$ cat config.mk
export PLATFORM = asap7
export DESIGN_NAME = fpga_uart_led_top
export DESIGN_NICKNAME = d
export VERILOG_FILES = /design/src/rtl/fpga_uart_led_top.sv
export SDC_FILE = /design/constraint.sdc
export NUM_CORES = 1
export LEC_CHECK = 0
export BUFFER_PORTS_ARGS = -buffer_cell BUFx2_ASAP7_75t_R
export CORE_ASPECT_RATIO = 0.8
export CORE_UTILIZATION = 54
export CORNER = TC
export DETAILED_ROUTE_END_ITERATION = 10
export HOLD_SLACK_MARGIN = 5.0
export PLACE_DENSITY = 0.82
export SLEW_MARGIN = 20
export SYNTH_ARGS = -nofsm -noshare
export SYNTH_HDL_FRONTEND = slang
export SYNTH_SLANG_ARGS = --single-unit
$ cat constraint.sdc
# times in ps, capacitances in fF
create_clock -name clk -period 288 [get_ports clk]
set_input_delay 43.2 -clock clk [delete_from_list [all_inputs] [get_ports clk]]
set_output_delay 43.2 -clock clk [all_outputs]
set_load 2 [all_outputs]
$ cat src/rtl/fpga_uart_led_top.sv
// UART (8N1) link to an external controller: each good received byte drives a
// one-hot LED bank from its two LSBs and is echoed back unchanged on tx.
`timescale 1ns/1ps
module fpga_uart_led_top #(
  parameter int CLK_FREQ     = 50_000_000,
  parameter int BAUD         = 9600,
  parameter int CLKS_PER_BIT = CLK_FREQ / BAUD
) (
  input  logic       clk,
  input  logic       rst_n,
  input  logic       rx,
  output logic       tx,
  output logic [3:0] leds
);

  localparam int CW = $clog2(CLKS_PER_BIT + 1);
  localparam logic [CW-1:0] BIT_LAST  = CW'(CLKS_PER_BIT - 1);
  localparam logic [CW-1:0] HALF_LAST = CW'(CLKS_PER_BIT / 2 - 1);
  localparam logic [CW-1:0] CNT_ONE   = CW'(1);

  typedef enum logic [2:0] {RX_IDLE, RX_START, RX_DATA, RX_STOP, RX_WAIT_HIGH} rx_state_e;
  typedef enum logic [1:0] {TX_IDLE, TX_START, TX_DATA, TX_STOP} tx_state_e;

  logic            rx_meta_q, rx_sync_q;
  rx_state_e       rx_state_q, rx_state_d;
  logic [CW-1:0]   rx_cnt_q, rx_cnt_d;
  logic [2:0]      rx_bit_q, rx_bit_d;
  logic [7:0]      rx_shift_q, rx_shift_d;
  logic            rx_valid_q, rx_valid_d;
  logic [3:0]      leds_q, leds_d;
  logic            pend_q, pend_d;
  logic [7:0]      pend_data_q, pend_data_d;
  tx_state_e       tx_state_q, tx_state_d;
  logic [CW-1:0]   tx_cnt_q, tx_cnt_d;
  logic [2:0]      tx_bit_q, tx_bit_d;
  logic [7:0]      tx_shift_q, tx_shift_d;
  logic            tx_q, tx_d;

  // Receiver: half-bit wait qualifies the start bit, then full-bit steps land on bit centres.
  always_comb begin
    // NOTE: every signal gets its default first so no path can infer a latch.
    rx_state_d = rx_state_q;
    rx_cnt_d   = rx_cnt_q;
    rx_bit_d   = rx_bit_q;
    rx_shift_d = rx_shift_q;
    rx_valid_d = 1'b0;
    case (rx_state_q)
      RX_IDLE: if (!rx_sync_q) begin
        rx_state_d = RX_START;
        rx_cnt_d   = '0;
      end
      RX_START: if (rx_cnt_q == HALF_LAST) begin
        rx_cnt_d   = '0;
        rx_bit_d   = '0;
        rx_state_d = rx_sync_q ? RX_IDLE : RX_DATA;
      end else rx_cnt_d = rx_cnt_q + CNT_ONE;
      RX_DATA: if (rx_cnt_q == BIT_LAST) begin
        rx_cnt_d   = '0;
        rx_shift_d = {rx_sync_q, rx_shift_q[7:1]};
        if (rx_bit_q == 3'd7) rx_state_d = RX_STOP;
        else                  rx_bit_d   = rx_bit_q + 3'd1;
      end else rx_cnt_d = rx_cnt_q + CNT_ONE;
      RX_STOP: if (rx_cnt_q == BIT_LAST) begin
        rx_cnt_d = '0;
        if (rx_sync_q) begin
          rx_valid_d = 1'b1;
          rx_state_d = RX_IDLE;
        end else rx_state_d = RX_WAIT_HIGH;
      end else rx_cnt_d = rx_cnt_q + CNT_ONE;
      RX_WAIT_HIGH: if (rx_sync_q) rx_state_d = RX_IDLE;
      default: rx_state_d = RX_IDLE;
    endcase
  end

  always_comb begin
    leds_d = leds_q;
    if (rx_valid_q) leds_d = 4'b0001 << rx_shift_q[1:0];
  end

  // Transmitter plus the single-entry holding register feeding it.
  always_comb begin
    tx_state_d  = tx_state_q;
    tx_cnt_d    = tx_cnt_q;
    tx_bit_d    = tx_bit_q;
    tx_shift_d  = tx_shift_q;
    tx_d        = tx_q;
    pend_d      = pend_q;
    pend_data_d = pend_data_q;
    case (tx_state_q)
      TX_IDLE: begin
        tx_d = 1'b1;
        if (pend_q) begin
          tx_state_d = TX_START;
          tx_d       = 1'b0;
          tx_cnt_d   = '0;
          tx_shift_d = pend_data_q;
          pend_d     = 1'b0;
        end
      end
      TX_START: if (tx_cnt_q == BIT_LAST) begin
        tx_state_d = TX_DATA;
        tx_cnt_d   = '0;
        tx_bit_d   = '0;
        tx_d       = tx_shift_q[0];
      end else tx_cnt_d = tx_cnt_q + CNT_ONE;
      TX_DATA: if (tx_cnt_q == BIT_LAST) begin
        tx_cnt_d = '0;
        if (tx_bit_q == 3'd7) begin
          tx_state_d = TX_STOP;
          tx_d       = 1'b1;
        end else begin
          tx_bit_d   = tx_bit_q + 3'd1;
          tx_shift_d = {1'b0, tx_shift_q[7:1]};
          tx_d       = tx_shift_q[1];
        end
      end else tx_cnt_d = tx_cnt_q + CNT_ONE;
      TX_STOP: if (tx_cnt_q == BIT_LAST) begin
        tx_state_d = TX_IDLE;
        tx_cnt_d   = '0;
      end else tx_cnt_d = tx_cnt_q + CNT_ONE;
      default: tx_state_d = TX_IDLE;
    endcase
    // A fresh byte always wins over a pending one, even on the cycle TX takes it.
    if (rx_valid_q) begin
      pend_d      = 1'b1;
      pend_data_d = rx_shift_q;
    end
  end

  // NOTE: sequential state uses non-blocking assignments so all flops update together.
  always_ff @(posedge clk or negedge rst_n) begin
    if (!rst_n) begin
      rx_meta_q   <= 1'b1;
      rx_sync_q   <= 1'b1;
      rx_state_q  <= RX_IDLE;
      rx_cnt_q    <= '0;
      rx_bit_q    <= '0;
      rx_shift_q  <= '0;
      rx_valid_q  <= 1'b0;
      leds_q      <= '0;
      pend_q      <= 1'b0;
      pend_data_q <= '0;
      tx_state_q  <= TX_IDLE;
      tx_cnt_q    <= '0;
      tx_bit_q    <= '0;
      tx_shift_q  <= '0;
      tx_q        <= 1'b1;
    end else begin
      rx_meta_q   <= rx;
      rx_sync_q   <= rx_meta_q;
      rx_state_q  <= rx_state_d;
      rx_cnt_q    <= rx_cnt_d;
      rx_bit_q    <= rx_bit_d;
      rx_shift_q  <= rx_shift_d;
      rx_valid_q  <= rx_valid_d;
      leds_q      <= leds_d;
      pend_q      <= pend_d;
      pend_data_q <= pend_data_d;
      tx_state_q  <= tx_state_d;
      tx_cnt_q    <= tx_cnt_d;
      tx_bit_q    <= tx_bit_d;
      tx_shift_q  <= tx_shift_d;
      tx_q        <= tx_d;
    end
  end

  assign tx   = tx_q;
  assign leds = leds_q;

endmodule

==> results_dict.tcl <==
set metrics [dict create \
    grt_max_degree 36 \
    skew_ps 4.65 \
    wirelength_um 847 \
    netlist.area_leader.share 0.499 \
    setup_slack_ps 5.10 \
    rsz0062_at_grt "true" \
    r2r_start "rx_cnt_q[5]" \
    die_h_um 10.9 \
    drv_cap 0 \
    synth_cell_types 35 \
    antenna_cells 0 \
    cts_buffers 9 \
    grt_pass1_vias 3293 \
    fin_crit_ps 283 \
    maxSlewViolCount 0 \
    crit_slowest_cell "DFFASRHQNx1" \
    ant_nets 0 \
    crit_required_ps 345 \
    path_cells "OR2x2 -> OR5x1 -> OA21x2 -> BUFx3 -> OR3x1 -> AO32x1" \
    layout-drive-gt1-share 0.303 \
    synth_common_cells "DFFASRHQNx1, AND2x2, INVx1" \
    synthFlopType "DFFASRHQNx1" \
    busiest_layer "M2" \
    hp-class "primary input to async pin" \
    setup_violations 0 \
    cellLeakagePower_uw 0.0536 \
    fin_crit_sh 0.982 \
    m3_usage 0.152 \
    hold_ws_ps 12.1 \
    ys_seq_area_frac 0.499 \
    cts_root_buf "BUFx4" \
    peakVddDrop_uv 3600 \
    io_buffers 7 \
    synth_seq_cells 70 \
    synth_warnings 1 \
    power_density_nw_per_um2 5850 \
    firstDrtPassIters 3 \
    worst_r2r_endpoint "rx_bit_q[2]" \
    fmax_mhz 3530 \
    synth_area_um2 53.2 \
    max-slew-margin-rel 0.633 \
    gp_congestion 0.551 \
    use_m2 0.183 \
    critPathCaptureType "flop" \
    wl_per_cell_um 1.57 \
    worst_slew_pin_slew_ps 118 \
    viasPerCell 6.65 \
    synth.avg_cell_area_um2 0.153 \
    reg2reg_depth 6 \
    clkSlewWorstSetupHoldPaths_ps 25 \
    critPathKind "flop to flop" \
    place_worst_setup_slack_ps -7.16 \
    nNetsFinal 474 \
    routed-via-count 3589 \
    die_w_um 13.1 \
    drt-initial-drc-count 102 \
    dp_cells 518 \
    clkLatencyLatePin_ps 63 \
    synth_area_leaders "DFFASRHQNx1, AND2x2, OAI21x1, AND3x1, OR3x1" \
    cts_tree "built" \
    synth.most_common_cell "DFFASRHQNx1" \
    tns_ps 0 \
    arrival_ps 340 \
    syn-instance-count 348 \
    dieArea_um2 142 \
    crit_path_max_incr_delay_ps 79 \
    grt-ovfl-total 0 \
    use_m4 0.0246 \
    yosysTopAreaCell "DFFASRHQNx1" \
    start_util 0.559 \
    hold_violations 0 \
    rows 32 \
    dp_hpwl_um 630 \
    reg2reg_slack_ps 5 \
    fin_cells 540 \
    critPathMaxFanout 6 \
    area_growth_pct 19.4 \
    grt_pass1_wl_um 1440 \
    num_io_pins 8 \
    clock-sinks 70 \
    startpoint_type "flop" \
    drcViolationCount 0 \
    cts_buffer_depth 2 \
    synthArstFlopShare 1.00 \
    cts_max_level 3 \
    power.total_uw 371 \
    status "finished clean" \
    core_area_um2 95.2 \
    grtUsageTotal 0.0755 \
]
==> worst max path at each step <==
stage                            start            end  slack, ps
after floorplan            tx_cnt_q[0]   tx_cnt_q[12]         -6
after global placement    tx_cnt_q[12]  tx_shift_q[1]         -3
after detailed placement  tx_cnt_q[12]  tx_shift_q[2]         -7
after CTS                  rx_cnt_q[5]    rx_bit_q[2]        0.4
after global routing       rx_cnt_q[5]    rx_bit_q[2]       -0.3
final                      rx_cnt_q[5]    rx_bit_q[2]          5
==> layout by cell type (no fill, tap or decap), types with 2 or more instances in the layout <==
cell type	synthesis	layout
AND5x1	2	2
XNOR2x2	4	4
OA211x2	4	4
AO21x1	16	16
AO221x1	9	9
XOR2x2	6	6
OR3x1	21	21
OR2x2	6	6
AOI21x1	14	14
AO32x1	3	3
NOR2x1	4	4
INVx6	0	2
AND2x2	38	38
OR4x1	10	10
BUFx2	6	11
BUFx4	0	9
OR5x1	9	8
OAI21x1	23	23
OA21x2	11	11
TIEHIx1	1	70
DFFASRHQNx1	70	70
AND3x1	21	21
NAND2x1	17	17
INVx1	38	38
NOR3x1	2	2
INVx4	0	2
BUFx3	1	41
==> cell families after synthesis <==
logic type	count (synthesis)	share of synthesized area
flops	70	0.499
buf+inv	47	0.0466
xor+xnor	11	0.0335
fa+ha+maj	1	0.00247
simple gates	134	0.235
compound gates	84	0.182
other cells	1	0.000823
==> power by group <==
group / total (uW) / internal, uW / leakage (uW) / switching (uW)
Combinational: 14.8 / 1.96 / 0.0414 / 12.8
Sequential: 161 / 161 / 0.0102 / 0.330
Clock: 195 / 84.4 / 0.00209 / 111
==> critical path: cells and delay by family, from the launching register on <==
family	cells	cell delay, ps
simple gates	3	111
compound gates	2	62
buf+inv	1	24
flops	1	79
==> routing by layer <==
| layer | vias to the layer above | wire (um) |
|---|---|---|
| M1 | 1390 | - |
| M2 | 1989 | 327 |
| M3 | 196 | 428 |
| M4 | 14 | 81 |
| M5 | 0 | 9 |
| M6 | 0 | 0 |
| M7 | - | 0 |
==> what timing repair did <==
item                                   4_1_cts  5_1_grt
endpoints found under the hold margin       21        0
setup buffers                                1        2
pin swaps                                    0        7
gates resized for setup                      1        1
hold buffers                                 3        0
setup endpoints to repair                    8       15
==> flip-flops by register name, summed over array words and instances, names as in the netlist <==
register     flops
rx_state_q       3
rx_valid_q       1
leds             4
rx_cnt_q        13
tx_state_q       2
rx_sync_q        1
tx_bit_q         3
rx_meta_q        1
rx_bit_q         3
pend_data_q      8
tx_shift_q       8
tx_cnt_q        13
tx               1
pend_q           1
rx_shift_q       8
==> layout make-up <==
class / instances / area [um^2]
well taps: 64 / 1.87
flip-flops and latches: 70 / 26.5
multi-input cells: 230 / 24.2
clock inverters: 5 / 0.510
inverters: 38 / 1.66
fillers: 471 / 31.7
clock buffers: 11 / 1.20
repair buffers: 52 / 4.46
tie cells: 70 / 3.06
==> stage by stage <==
step,cell area (um^2),util
after global routing,63.5,0.667
after CTS,63.2,0.665
after detailed placement,61.2,0.643
final,63.5,0.667
after floorplan,56.2,-
after global placement,61.2,0.643
No activity file was read; power rests on OpenSTA's default activity.
